## src/rtl/gbe_tx_arbiter_if.sv

```systemverilog
// 10GbE core TX port bundle: the arbiter drives the master side, the core the slave side.
interface gbe_tx_arbiter_if #(
   parameter int DATA_W = 64
);
   logic              tx_valid;
   logic [DATA_W-1:0] tx_data;
   logic              tx_end_of_frame;
   logic [31:0]       tx_dest_ip;
   logic [15:0]       tx_dest_port;
   logic              tx_afull;
   logic              tx_overflow;

   modport master (
      output tx_valid, tx_data, tx_end_of_frame, tx_dest_ip, tx_dest_port,
      input  tx_afull, tx_overflow
   );

   modport slave (
      input  tx_valid, tx_data, tx_end_of_frame, tx_dest_ip, tx_dest_port,
      output tx_afull, tx_overflow
   );
endinterface

```

## src/rtl/gbe_tx_arbiter.sv

```systemverilog
// Packet-granular round-robin arbiter sharing the 10GbE core TX port between two show-ahead FIFO sources.
// Define GBE_TX_ARB_SRC_CNT_EN to add per-source completed-frame counters (src0_frames/src1_frames).
module gbe_tx_arbiter #(
   parameter int DATA_W    = 64,
   parameter int LEN_W     = 11,
   parameter int MAX_WORDS = 1024,
   parameter int CNT_W     = 32
) (
   input  logic              clk,
   input  logic              rst_n,
   input  logic              enable,
   input  logic              clr,
   input  logic              src0_req,
   input  logic [LEN_W-1:0]  src0_len,
   input  logic [31:0]       src0_dest_ip,
   input  logic [15:0]       src0_dest_port,
   input  logic [DATA_W-1:0] src0_data,
   output logic              src0_grant,
   output logic              src0_rd,
   input  logic              src1_req,
   input  logic [LEN_W-1:0]  src1_len,
   input  logic [31:0]       src1_dest_ip,
   input  logic [15:0]       src1_dest_port,
   input  logic [DATA_W-1:0] src1_data,
   output logic              src1_grant,
   output logic              src1_rd,
   gbe_tx_arbiter_if.master  tx,
   output logic              busy,
   output logic              overflow_seen,
   output logic              len_err,
   output logic [CNT_W-1:0]  frames_sent
`ifdef GBE_TX_ARB_SRC_CNT_EN
   ,
   output logic [CNT_W-1:0]  src0_frames,
   output logic [CNT_W-1:0]  src1_frames
`endif
);

   typedef enum logic [1:0] {IDLE, SEND, GAP} state_t;

   localparam logic [LEN_W-1:0] MAX_LEN = LEN_W'(MAX_WORDS);

   state_t             state_q, state_d;
   logic               ptr_q;
   logic               winner_q;
   logic [LEN_W-1:0]   remaining_q;
   logic [1:0]         grant_q;

   logic               pick;
   logic [LEN_W-1:0]   sel_len;
   logic [31:0]        sel_ip;
   logic [15:0]        sel_port;
   logic               len_ok;
   logic               start;
   logic               bad_len;
   logic               rd_en;

   always_comb begin
      pick = ptr_q;
      if (!(ptr_q ? src1_req : src0_req)) pick = ~ptr_q;
      sel_len  = pick ? src1_len       : src0_len;
      sel_ip   = pick ? src1_dest_ip   : src0_dest_ip;
      sel_port = pick ? src1_dest_port : src0_dest_port;
      len_ok   = (sel_len != '0) && (sel_len <= MAX_LEN);
      start    = 1'b0;
      bad_len  = 1'b0;
      rd_en    = 1'b0;
      state_d  = state_q;
      case (state_q)
         IDLE: begin
            if (enable && !tx.tx_afull && (src0_req || src1_req)) begin
               start   = 1'b1;
               bad_len = !len_ok;
               state_d = len_ok ? SEND : GAP;
            end
         end
         SEND: begin
            if (!tx.tx_afull) begin
               rd_en = 1'b1;
               if (remaining_q == LEN_W'(1)) state_d = GAP;
            end
         end
         GAP:     state_d = IDLE;
         default: state_d = IDLE;
      endcase
   end

   // Grant, destination and word count are captured together when a request wins
   always_ff @(posedge clk or negedge rst_n) begin
      if (!rst_n) begin
         state_q         <= IDLE;
         ptr_q           <= 1'b0;
         winner_q        <= 1'b0;
         remaining_q     <= '0;
         grant_q         <= '0;
         tx.tx_dest_ip   <= '0;
         tx.tx_dest_port <= '0;
      end else begin
         state_q <= state_d;
         grant_q <= '0;
         if (start) begin
            winner_q        <= pick;
            grant_q         <= pick ? 2'b10 : 2'b01;
            remaining_q     <= sel_len;
            tx.tx_dest_ip   <= sel_ip;
            tx.tx_dest_port <= sel_port;
         end else if (rd_en) begin
            remaining_q <= remaining_q - LEN_W'(1);
         end
         if (state_q == GAP) ptr_q <= ~winner_q;
      end
   end

   assign src0_grant = grant_q[0];
   assign src1_grant = grant_q[1];
   assign src0_rd    = rd_en && !winner_q;
   assign src1_rd    = rd_en &&  winner_q;
   assign busy       = (state_q != IDLE);

   always_ff @(posedge clk or negedge rst_n) begin
      if (!rst_n) begin
         tx.tx_valid        <= 1'b0;
         tx.tx_data         <= '0;
         tx.tx_end_of_frame <= 1'b0;
      end else begin
         tx.tx_valid        <= rd_en;
         tx.tx_data         <= winner_q ? src1_data : src0_data;
         tx.tx_end_of_frame <= rd_en && (remaining_q == LEN_W'(1));
      end
   end

   // A set or count event in the same cycle as clr takes precedence over the clear
   always_ff @(posedge clk or negedge rst_n) begin
      if (!rst_n) begin
         overflow_seen <= 1'b0;
         len_err       <= 1'b0;
         frames_sent   <= '0;
      end else begin
         overflow_seen <= tx.tx_overflow | (overflow_seen & ~clr);
         len_err       <= bad_len | (len_err & ~clr);
         if (tx.tx_end_of_frame) frames_sent <= (clr ? '0 : frames_sent) + CNT_W'(1);
         else if (clr)           frames_sent <= '0;
      end
   end

`ifdef GBE_TX_ARB_SRC_CNT_EN
   always_ff @(posedge clk or negedge rst_n) begin
      if (!rst_n) begin
         src0_frames <= '0;
         src1_frames <= '0;
      end else begin
         if (tx.tx_end_of_frame && !winner_q) src0_frames <= (clr ? '0 : src0_frames) + CNT_W'(1);
         else if (clr)                        src0_frames <= '0;
         if (tx.tx_end_of_frame && winner_q)  src1_frames <= (clr ? '0 : src1_frames) + CNT_W'(1);
         else if (clr)                        src1_frames <= '0;
      end
   end
`endif

endmodule

```

## src/flat_wrapper.sv

```systemverilog
// flat-port wrapper written by rule: the top's interface ports become plain ports
module gbe_tx_arbiter_flat 
#(
   parameter int DATA_W    = 64,
   parameter int LEN_W     = 11,
   parameter int MAX_WORDS = 1024,
   parameter int CNT_W     = 32
)
  (clk, rst_n, enable, clr, src0_req, src0_len, src0_dest_ip, src0_dest_port, src0_data, src0_grant, src0_rd, src1_req, src1_len, src1_dest_ip, src1_dest_port, src1_data, src1_grant, src1_rd, busy, overflow_seen, len_err, frames_sent, tx_tx_valid, tx_tx_data, tx_tx_end_of_frame, tx_tx_dest_ip, tx_tx_dest_port, tx_tx_afull, tx_tx_overflow);
  gbe_tx_arbiter_if #(.DATA_W(DATA_W)) tx_i ();
  input  logic clk;
  input  logic rst_n;
  input  logic enable;
  input  logic clr;
  input  logic src0_req;
  input  logic [LEN_W-1:0] src0_len;
  input  logic [31:0] src0_dest_ip;
  input  logic [15:0] src0_dest_port;
  input  logic [DATA_W-1:0] src0_data;
  output logic src0_grant;
  output logic src0_rd;
  input  logic src1_req;
  input  logic [LEN_W-1:0] src1_len;
  input  logic [31:0] src1_dest_ip;
  input  logic [15:0] src1_dest_port;
  input  logic [DATA_W-1:0] src1_data;
  output logic src1_grant;
  output logic src1_rd;
  output logic busy;
  output logic overflow_seen;
  output logic len_err;
  output logic [CNT_W-1:0] frames_sent;
  output wire logic [$bits(tx_i.tx_valid)-1:0] tx_tx_valid;
  output wire logic [$bits(tx_i.tx_data)-1:0] tx_tx_data;
  output wire logic [$bits(tx_i.tx_end_of_frame)-1:0] tx_tx_end_of_frame;
  output wire logic [$bits(tx_i.tx_dest_ip)-1:0] tx_tx_dest_ip;
  output wire logic [$bits(tx_i.tx_dest_port)-1:0] tx_tx_dest_port;
  input wire logic [$bits(tx_i.tx_afull)-1:0] tx_tx_afull;
  input wire logic [$bits(tx_i.tx_overflow)-1:0] tx_tx_overflow;
  assign tx_tx_valid = tx_i.tx_valid;
  assign tx_tx_data = tx_i.tx_data;
  assign tx_tx_end_of_frame = tx_i.tx_end_of_frame;
  assign tx_tx_dest_ip = tx_i.tx_dest_ip;
  assign tx_tx_dest_port = tx_i.tx_dest_port;
  assign tx_i.tx_afull = tx_tx_afull;
  assign tx_i.tx_overflow = tx_tx_overflow;
  gbe_tx_arbiter #(.DATA_W(DATA_W), .LEN_W(LEN_W), .MAX_WORDS(MAX_WORDS), .CNT_W(CNT_W)) u_core (.clk(clk), .rst_n(rst_n), .enable(enable), .clr(clr), .src0_req(src0_req), .src0_len(src0_len), .src0_dest_ip(src0_dest_ip), .src0_dest_port(src0_dest_port), .src0_data(src0_data), .src0_grant(src0_grant), .src0_rd(src0_rd), .src1_req(src1_req), .src1_len(src1_len), .src1_dest_ip(src1_dest_ip), .src1_dest_port(src1_dest_port), .src1_data(src1_data), .src1_grant(src1_grant), .src1_rd(src1_rd), .tx(tx_i), .busy(busy), .overflow_seen(overflow_seen), .len_err(len_err), .frames_sent(frames_sent));
endmodule
```

## config.mk

```make
export PLATFORM = ihp-sg13g2
export DESIGN_NAME = gbe_tx_arbiter_flat
export DESIGN_NICKNAME = d
export VERILOG_FILES = /design/src/rtl/gbe_tx_arbiter_if.sv /design/src/rtl/gbe_tx_arbiter.sv /design/src/flat_wrapper.sv
export SDC_FILE = /design/constraint.sdc
export NUM_CORES = 1
export LEC_CHECK = 0
export ABC_CLOCK_PERIOD_IN_PS = 3030
export BUFFER_PORTS_ARGS = -buffer_cell sg13g2_buf_2
export CAP_MARGIN = 10
export CORE_ASPECT_RATIO = 1.5
export CORE_UTILIZATION = 45
export CTS_CLUSTER_DIAMETER = 30
export DETAILED_ROUTE_END_ITERATION = 10
export PLACE_DENSITY = 0.78
export SYNTH_ARGS = -nofsm -noshare
export SYNTH_HDL_FRONTEND = slang
export SYNTH_SLANG_ARGS = --single-unit
export TNS_END_PERCENT = 10
```

## constraint.sdc

```tcl
create_clock -name clk -period 3.03 [get_ports clk]
set_input_delay 0.303 -clock clk [delete_from_list [all_inputs] [get_ports clk]]
set_output_delay 0.303 -clock clk [all_outputs]
set_load 0.02 [all_outputs]
```

## ihp-sg13g2_excerpts/config.mk

```make
# Excerpt of ihp-sg13g2/config.mk
# A value set with ?= is a default, which the design's own settings replace.
export DONT_USE_CELLS += \
sg13g2_lgcp_1 \
sg13g2_sighold \
sg13g2_slgcp_1 \
sg13g2_dfrbp_2
export MIN_ROUTING_LAYER    ?= Metal2
export MAX_ROUTING_LAYER    ?= Metal5
```

## ihp-sg13g2_excerpts/tech.lef

```lef
# Excerpt of ihp-sg13g2/lef/sg13g2_tech.lef
LAYER Metal2
  TYPE ROUTING ;
  DIRECTION VERTICAL ;
  PITCH 0.48 ;
  WIDTH 0.20 ;
END Metal2
LAYER Metal3
  TYPE ROUTING ;
  DIRECTION HORIZONTAL ;
  PITCH 0.42 ;
  WIDTH 0.20 ;
END Metal3
LAYER Metal4
  TYPE ROUTING ;
  DIRECTION VERTICAL ;
  PITCH 0.48 ;
  WIDTH 0.20 ;
END Metal4
LAYER Metal5
  TYPE ROUTING ;
  DIRECTION HORIZONTAL ;
  PITCH 0.42 ;
  WIDTH 0.20 ;
END Metal5
# Excerpt of ihp-sg13g2/lef/sg13g2_stdcell.lef
SITE CoreSite
  CLASS CORE ;
  SIZE 0.48 BY 3.78 ;
END CoreSite
```

## ihp-sg13g2_excerpts/setRC.tcl

```tcl
# Excerpt of ihp-sg13g2/setRC.tcl
# Resistance in kohm and capacitance in pF, per um of wire. Final timing uses extracted values instead.
set_layer_rc -layer Metal2 -resistance 2.53519E-03 -capacitance 1.69121E-04
set_layer_rc -layer Metal3 -resistance 1.54329E-03 -capacitance 1.82832E-04
set_layer_rc -layer Metal4 -resistance 6.31424E-04 -capacitance 1.66454E-04
set_layer_rc -layer Metal5 -resistance 6.84051E-04 -capacitance 8.57431E-05
set_wire_rc -signal -resistance 2.07259E-03 -capacitance 1.73072E-04
set_wire_rc -clock -resistance 2.48603E-03 -capacitance 1.44812E-04
```

## ihp-sg13g2_excerpts/cells.lib

```liberty
/* Excerpt of the cell library that the flow read, with its values unchanged. Cells: for some kinds
   of gate, the type with the most instances after synthesis. It also covers part of the worst setup
   path after layout. Some of that path's arcs have their delay table, with only the index points
   near the path's slews and loads. Everything else is left out. */
/* ihp-sg13g2/lib/sg13g2_stdcell_typ_1p20V_25C.lib */
library (sg13g2_stdcell_typ_1p20V_25C) {
  delay_model : table_lookup;
  capacitive_load_unit (1,pf);
  leakage_power_unit : "1pW";
  time_unit : "1ns";
  voltage_unit : "1V";
  input_threshold_pct_fall : 50;
  input_threshold_pct_rise : 50;
  nom_temperature : 25;
  nom_voltage : 1.2;
  output_threshold_pct_fall : 50;
  output_threshold_pct_rise : 50;
  slew_lower_threshold_pct_fall : 20;
  slew_lower_threshold_pct_rise : 20;
  slew_upper_threshold_pct_fall : 80;
  slew_upper_threshold_pct_rise : 80;
  operating_conditions (sg13g2_stdcell_typ_1p20V_25C) {
    process : 1;
    temperature : 25;
    voltage : 1.2;
  }
  lu_table_template (TIMING_DELAY_7x7ds1) {
    variable_1 : input_net_transition;
    variable_2 : total_output_net_capacitance;
  }
  cell (sg13g2_buf_1) {
    area : 7.2576;
    pin (X) {
      direction : "output";
      function : "A";
      timing () {
        related_pin : "A";
        timing_sense : positive_unate;
        timing_type : combinational;
        cell_fall (TIMING_DELAY_7x7ds1) {
          index_1 ("0.174, 0.3294");
          index_2 ("0.0234, 0.039");
          values ( \
            "0.163464, 0.198522", \
            "0.194589, 0.229552" \
          );
        }
      }
    }
    pin (A) {
      direction : "input";
      capacitance : 0.00226339;
      rise_capacitance : 0.00229273;
      fall_capacitance : 0.00223405;
    }
  }
  cell (sg13g2_dfrbpq_1) {
    area : 48.9888;
    cell_leakage_power : 510.516;
    pin (Q) {
      direction : "output";
      function : "IQ";
      timing () {
        related_pin : "CLK";
        timing_sense : non_unate;
        timing_type : rising_edge;
        cell_rise (TIMING_DELAY_7x7ds1) {
          index_1 ("0.0186, 0.0966, 0.174");
          index_2 ("0.0234, 0.039");
          values ( \
            "0.221556, 0.264872", \
            "0.259702, 0.303134", \
            "0.28525, 0.328671" \
          );
        }
      }
    }
    pin (CLK) {
      direction : "input";
      capacitance : 0.00276968;
      rise_capacitance : 0.00296935;
      fall_capacitance : 0.00253673;
    }
    pin (D) {
      direction : "input";
      capacitance : 0.00141962;
      rise_capacitance : 0.00140953;
      fall_capacitance : 0.00142972;
    }
    pin (RESET_B) {
      direction : "input";
      capacitance : 0.00508666;
      rise_capacitance : 0.00509659;
      fall_capacitance : 0.00507838;
    }
    ff (IQ,IQN) {
      clear : "RESET_B'";
      clocked_on : "CLK";
      next_state : "D";
    }
  }
  cell (sg13g2_mux2_1) {
    area : 18.144;
    cell_leakage_power : 246.339;
    pin (X) {
      direction : "output";
      function : "(!S*A0)+(S*A1)";
    }
    pin (A0) {
      direction : "input";
      capacitance : 0.00278055;
      rise_capacitance : 0.00282301;
      fall_capacitance : 0.00273808;
    }
    pin (A1) {
      direction : "input";
      capacitance : 0.00288461;
      rise_capacitance : 0.0029269;
      fall_capacitance : 0.00284232;
    }
    pin (S) {
      direction : "input";
      capacitance : 0.00505031;
      rise_capacitance : 0.00509659;
      fall_capacitance : 0.00500403;
    }
  }
  cell (sg13g2_nand2_1) {
    area : 7.2576;
    cell_leakage_power : 81.2456;
    pin (Y) {
      direction : "output";
      function : "!(A*B)";
    }
    pin (A) {
      direction : "input";
      capacitance : 0.00288593;
      rise_capacitance : 0.00292764;
      fall_capacitance : 0.00284422;
    }
    pin (B) {
      direction : "input";
      capacitance : 0.00297812;
      rise_capacitance : 0.00309603;
      fall_capacitance : 0.0028602;
    }
  }
  cell (sg13g2_nand4_1) {
    area : 10.8864;
    pin (Y) {
      direction : "output";
      function : "!(A*B*C*D)";
      timing () {
        related_pin : "C";
        timing_sense : negative_unate;
        timing_type : combinational;
        cell_fall (TIMING_DELAY_7x7ds1) {
          index_1 ("0.0966, 0.174, 0.3294, 0.6408");
          index_2 ("0.001, 0.0234, 0.039, 0.0648");
          values ( \
            "0.10484, 0.287102, 0.410026, 0.612881", \
            "0.122763, 0.31317, 0.436788, 0.639716", \
            "0.149237, 0.359991, 0.487556, 0.692292", \
            "0.184844, 0.43981, 0.57861, 0.793643" \
          );
        }
      }
    }
    pin (A) {
      direction : "input";
      capacitance : 0.00287103;
      rise_capacitance : 0.00290247;
      fall_capacitance : 0.00283958;
    }
    pin (B) {
      direction : "input";
      capacitance : 0.00301034;
      rise_capacitance : 0.00310698;
      fall_capacitance : 0.00291369;
    }
    pin (C) {
      direction : "input";
      capacitance : 0.00302907;
      rise_capacitance : 0.00313842;
      fall_capacitance : 0.00291972;
    }
    pin (D) {
      direction : "input";
      capacitance : 0.00299934;
      rise_capacitance : 0.00312127;
      fall_capacitance : 0.00287742;
    }
  }
  cell (sg13g2_or3_1) {
    area : 12.7008;
    pin (X) {
      direction : "output";
      function : "(A+B+C)";
      timing () {
        related_pin : "C";
        timing_sense : positive_unate;
        timing_type : combinational;
        cell_fall (TIMING_DELAY_7x7ds1) {
          index_1 ("0.0966, 0.174");
          index_2 ("0.001, 0.0234, 0.039");
          values ( \
            "0.141305, 0.216676, 0.254781", \
            "0.164365, 0.241043, 0.27962" \
          );
        }
      }
    }
    pin (A) {
      direction : "input";
      capacitance : 0.00259423;
      rise_capacitance : 0.00260481;
      fall_capacitance : 0.00258366;
    }
    pin (B) {
      direction : "input";
      capacitance : 0.00252763;
      rise_capacitance : 0.00256438;
      fall_capacitance : 0.00249088;
    }
    pin (C) {
      direction : "input";
      capacitance : 0.00240308;
      rise_capacitance : 0.00249939;
      fall_capacitance : 0.00230678;
    }
  }
}
```

# Word-level counts from Yosys, hierarchy flattened
# Index checks and enable logic that the tools add are counted.
op_classes:
  n_reduce_logical: 15
  n_mux: 23
  eq_ne: 6
  bitwise: 7
  add_sub_neg: 2
  n_lt_le_gt_ge: 1
op_table:
  columns: ["op", "n"]
  rows:
  - ["$mux 32", 3]
  - ["$mux 64", 1]
  - ["$mux 11", 3]
  - ["$add 32x1->32 const B", 1]
  - ["$mux 16", 1]
  - ["$mux 2", 6]
  - ["$eq 11x1->1 const B", 1]
  - ["$le 11x11->1 const B", 1]
  - ["$reduce_bool 11->1", 1]
  - ["$sub 11x1->11 const B", 1]
  - ["$mux 1", 8]
  - ["$logic_and 1x1->1", 6]
  - ["$ne 2x1->1 const B", 2]
  - ["$pmux 2 s2", 1]
  - ["$reduce_bool 2->1", 2]
  - ["$logic_not 1->1", 3]
  - ["$not 1->1", 3]
  - ["$reduce_and 3->1", 1]
  - ["$and 1x1->1", 2]
  - ["$eq 2x1->1 const B", 1]
  - ["$eq 2x2->1 const B", 1]
  - ["$logic_not 2->1", 1]
  - ["$ne 2x2->1 const B", 1]
  - ["$or 1x1->1", 2]
  - ["$logic_or 1x1->1", 1]
word_totals:
  ff_bits: 165
  output_inout_bits: 153

# Depth between registers and ports, before layout
depth:
  ltp_word: 9
  depth_mapped: 7
  mapped_depth_nobuf: 6

# Least setup slack after synthesis
# Ideal clock, no wire load.
synth_timing:
  kind: "reg2reg"
  start: "register, netlist name u_core.tx.tx_end_of_frame"
  end: "register u_core.frames_sent[24]"
  slack_ns: 1.668
  arrival_time_ns: 1.236
  path_buffers: 2
  path_stages_with_launch: 8
  setup_time_ns: 0.125
  path_cell_list: "dfrbpq_1 nand4_1 buf_4 nor4_2 nand4_1 buf_4 or3_1 a21oi_2"
synth_via:
  elab_chain_cells: 1
synth_lines:
  columns: ["item", "line_no", "rtl"]
  rows:
  - ["$mux 32", "gbe_tx_arbiter.sv:141", "if (tx.tx_end_of_frame) frames_sent <= (clr ? '0 : frames_sent) + CNT_W'(1);"]
  - ["end signal, assigned", "gbe_tx_arbiter.sv:141", null]
  - ["end, declared", "gbe_tx_arbiter.sv:31", "output logic [CNT_W-1:0] frames_sent"]
# Every way passes these cells.
# A chain may end at the register's enable or synchronous reset.

# Worst setup path after layout
layout_timing:
  start: "register, netlist name u_core.tx.tx_end_of_frame"
  end: "register u_core.frames_sent[23]"
layout_via:
  elab_chain_cells: 1
layout_lines:
  columns: ["item", "line_no"]
  rows:
  - ["$mux 32", "gbe_tx_arbiter.sv:141"]
# Every way passes these cells.

# Cells and area after synthesis, for the excerpt's cell types
synth_cell_usage:
  columns: ["cell", "n", "area_um2"]
  rows:
  - ["mux2_1", 174, 3157.1]
  - ["dfrbpq_1", 165, 8083.2]
  - ["nand2_1", 32, 232.2]
  - ["buf_1", 31, 225.0]
  - ["nand4_1", 12, 130.6]
  - ["or3_1", 9, 114.3]
  - ["types not in the excerpt (24)", 177, 1758.1]
  - ["all cells", 600, 13700.5]

# Worst setup path after layout, arc by arc
# Extracted parasitics: loads include the wires, and delays are computed at the effective capacitance, not at the whole load.
layout_launch:
  kind: "reg2reg"
  launch_clk_at_ns: 0.3600
layout_arcs:
  columns: ["cell", "pins", "edge_in_out", "wire_delay_in_ns", "input_transition_ns", "load_pF", "cell_delay_ns"]
  rows:
  - ["dfrbpq_1", "CLK to Q", "rise to rise", 0.0000, 0.0262, 0.0252, 0.2299]
  - ["nand4_1", "C to Y", "rise to fall", 0.0004, 0.1080, 0.0271, 0.3198]
  - ["nor4_2", "A to Y", "fall to rise", 0.0002, 0.3226, 0.0291, 0.3524]
  - ["nand4_1", "C to Y", "rise to fall", 0.0003, 0.3016, 0.0174, 0.2963]
  - ["buf_1", "A to X", "fall to fall", 0.0004, 0.2387, 0.0359, 0.2041]
  - ["or3_1", "C to X", "fall to fall", 0.0007, 0.1181, 0.0064, 0.1660]
  - ["a21oi_1", "A2 to Y", "fall to rise", 0.0001, 0.0439, 0.0020, 0.0701]
layout_capture:
  arrival_time_ns: 2.0007
  required_ns: 3.2614
  slack_ns: 1.2607

==> impl_metrics.json <==
{
  "run_status": "complete, but fails checks",
  "failed_checks": "fanout limit",
  "hold_buffers": 0,
  "setup_slack_ns": 1.26,
  "critical_path.endpoint_type": "flop",
  "clock_tree_from_tritoncts": "done",
  "via_per_inst": 5.71,
  "leakage_nw": 847,
  "total_power_mw": 8.31,
  "dr.pass1.iters": 4,
  "synth_nets": 854,
  "post_placement_cell_count": 1034,
  "area_delta_synth_final_pct": 39.4,
  "startpoint_type": "flop",
  "yosysTopAreaCellShare_pct": 59.0,
  "antenna-diode-count": 0,
  "worst-r2r-cell-count": 6,
  "finalCriticalPeriod_ns": 1.77,
  "power_per_unit_of_standard_cell_area_nw_per_um2": 435,
  "grt_first_pass_wirelength_mm": 51.9,
  "max_clock_freq_ghz": 0.565,
  "post_cts_resize_count": 0,
  "worstSkewPairLatency_ns": 0.36,
  "die_height_um": 249,
  "final_antenna_net_count": 0,
  "finalHoldWorstSlack_ns": 0.103,
  "postPlaceCellArea_um2": 17600,
  "min_path_type": "primary input to flop",
  "unrepaired_setup_endpoints_after_global_routing": "false",
  "nNetsFinal": 1339,
  "setup_viol": 0,
  "ys.warnings.count": 1,
  "vias": 6210,
  "place.port_buffers": 406,
  "worstPathRequired_ns": 3.26,
  "metal2_wirelength_mm": 20.4,
  "ys_ff_latch": 165,
  "iteration_0_drc_markers": 348,
  "netlist_top_cells_area": "sg13g2_dfrbpq_1 59%, sg13g2_mux2_1 23%, sg13g2_nand2_1 1.7%, sg13g2_buf_1 1.6%, sg13g2_nor2_1 1.6%",
  "clkTransAtPathRegs_ns": 0.03,
  "synthesis.instances": 600,
  "worstHoldStart": "tx_tx_overflow",
  "critical_path_arrival_ns": 2.00,
  "period_utilization_pct": 58.4,
  "grt_remaining_overflow": 0,
  "routed-wl-metal4_um": 963,
  "post_route_wl_mm": 36.2,
  "final-hold-violation-count": 0,
  "initial_core_util_pct": 45.6,
  "cp_max_fo": 8,
  "criticalPathCategory": "flop to flop",
  "regToRegEndpoint": "u_core.frames_sent[23]",
  "tritoncts_num_sinks": 165,
  "tapcell.inserted": 0,
  "worst_setup_path_startpoint": "u_core.tx.tx_end_of_frame",
  "synth.cell_area_um2": 13700,
  "tightest_slew_ns": 0.442,
  "report.final.slew_viol_count": 0,
  "worst_setup_path_endpoint": "u_core.frames_sent[23]",
  "drc_errors": 0,
  "ys_seq_area_share_pct": 59.0,
  "dpl.hpwl_mm": 30.0,
  "floorplan.rows": 56,
  "post-cts-setup-buffers": 0,
  "vdd_drop_max_mv": 4.05,
  "chipWidth_um": 177,
  "r2r-start": "u_core.tx.tx_end_of_frame",
  "synth_cell_type_count": 30,
  "grt_pass1_vias": 6672,
  "final_design_area_no_fill_um2": 19100,
  "maxSlewHeadroom_pct": 82.4,
  "final_layout_size_suffix_gt1_share_pct": 42.6,
  "gp_congestion": 0.650,
  "clk_path_buf_depth": 3,
  "core_area_um2": 30100,
  "design.portCount": 407,
  "final_core_utilization_pct": 63.5,
  "metal3_wirelength_mm": 14.8,
  "synth_area_leader_cell": "sg13g2_dfrbpq_1",
  "pins_over_their_fanout_limit": 1,
  "die_area_um2": 44100,
  "cts-buffers-inserted": 49,
  "finish.cell_count_without_fillers": 1088,
  "grt_start_max_net_pins": 17,
  "routed_wire_length_per_instance_um": 33.3,
  "finalClockSkew_ns": 0.00485,
  "track_usage_pct": 10.7,
  "antenna_found_initial": 0,
  "syn_area_per_cell_um2": 22.8,
  "clk_root_buffer_cell": "sg13g2_buf_8",
  "post-place-ws_ns": 1.24,
  "max-cap-violations": 0,
  "r2r_setup_slack_ns": 1.26,
  "cts.htree.levels": 5,
  "fin_tns_setup_ns": 0,
  "synth-main-ff-cell": "sg13g2_dfrbpq_1"
}
## worst max-delay path, stage by stage (launching register included)
cell and delay [ns]:
sg13g2_dfrbpq_1 0.23, sg13g2_nand4_1 0.32, sg13g2_nor4_2 0.35, sg13g2_nand4_1 0.30, sg13g2_buf_1 0.20, sg13g2_or3_1 0.17, sg13g2_a21oi_1 0.07
## synth_stat cells (all sizes together), types with 5 or more instances
master  instances
xor2           10
nor2           31
nor3            6
a21oi          19
nand2b          7
or3             9
nor4           12
nand3          20
xnor2          12
mux2          174
inv            14
nand2          32
dfrbpq        165
o21ai          16
buf            35
nand4          12
nor2b           5
## routing by layer
metal / part of all wire (%) / up-vias / track usage [%]
Metal2: 56 / 2868 / 28.2
Metal3: 41 / 115 / 15.5
Metal5: 0 / - / 0
Metal4: 2.7 / 0 / 0.141
Metal1: - / 3227 / -
## flip-flops by register name (all words and copies together), names as in the netlist
name                       count
u_core.winner_q                1
u_core.remaining_q            11
u_core.len_err                 1
u_core.state_q                 2
u_core.tx.tx_valid             1
u_core.frames_sent            32
u_core.overflow_seen           1
u_core.tx.tx_data             64
u_core.ptr_q                   1
u_core.tx.tx_dest_port        16
u_core.tx.tx_dest_ip          32
u_core.tx.tx_end_of_frame      1
u_core.grant_q                 2
## worst min-delay path by stage
stage	to	cells after the start
after floorplan	u_core.remaining_q[3]	2
after global placement	u_core.remaining_q[3]	2
after detailed placement	u_core.remaining_q[3]	2
after CTS	u_core.frames_sent[17]	2
after global routing	u_core.overflow_seen	2
final	u_core.overflow_seen	2
## cell type report
| type | count | area, um^2 |
|---|---|---|
| Multi-Input combinational cell | 386 | 5270 |
| Sequential cell | 165 | 8080 |
| Fill cell | 1439 | 11000 |
| Timing Repair Buffer | 469 | 4140 |
| Clock inverter | 5 | 27.2 |
| Inverter | 14 | 76.2 |
| Clock buffer | 49 | 1500 |
## where the power goes
part	internal, mW	switching [mW]	total, mW
Combinational	1.02	1.00	2.03
Sequential	3.81	0.199	4.01
Clock	1.57	0.708	2.28
## placed cells by master (no fill, tap or decap), types with 19 or more instances in the layout
cell               n
sg13g2_mux2_1    174
sg13g2_nand3_1    20
sg13g2_buf_8      33
sg13g2_buf_2     407
sg13g2_nor2_1     31
sg13g2_buf_1      62
sg13g2_nand2_1    32
sg13g2_inv_1      19
sg13g2_dfrbpq_1  165
## kinds of logic (layout without fill, tap and decap cells)
family,count (synthesis),in the layout,share of synthesized area (%)
AOI/OAI and AO/OA,40,40,2.87
DFF,165,165,59.0
buffers and inverters,49,537,2.54
muxes,174,174,23.0
and+or+nand+nor,150,150,10.2
xor gates and xnor gates,22,22,2.33
Note: power is estimated with default switching activity, not from simulation.
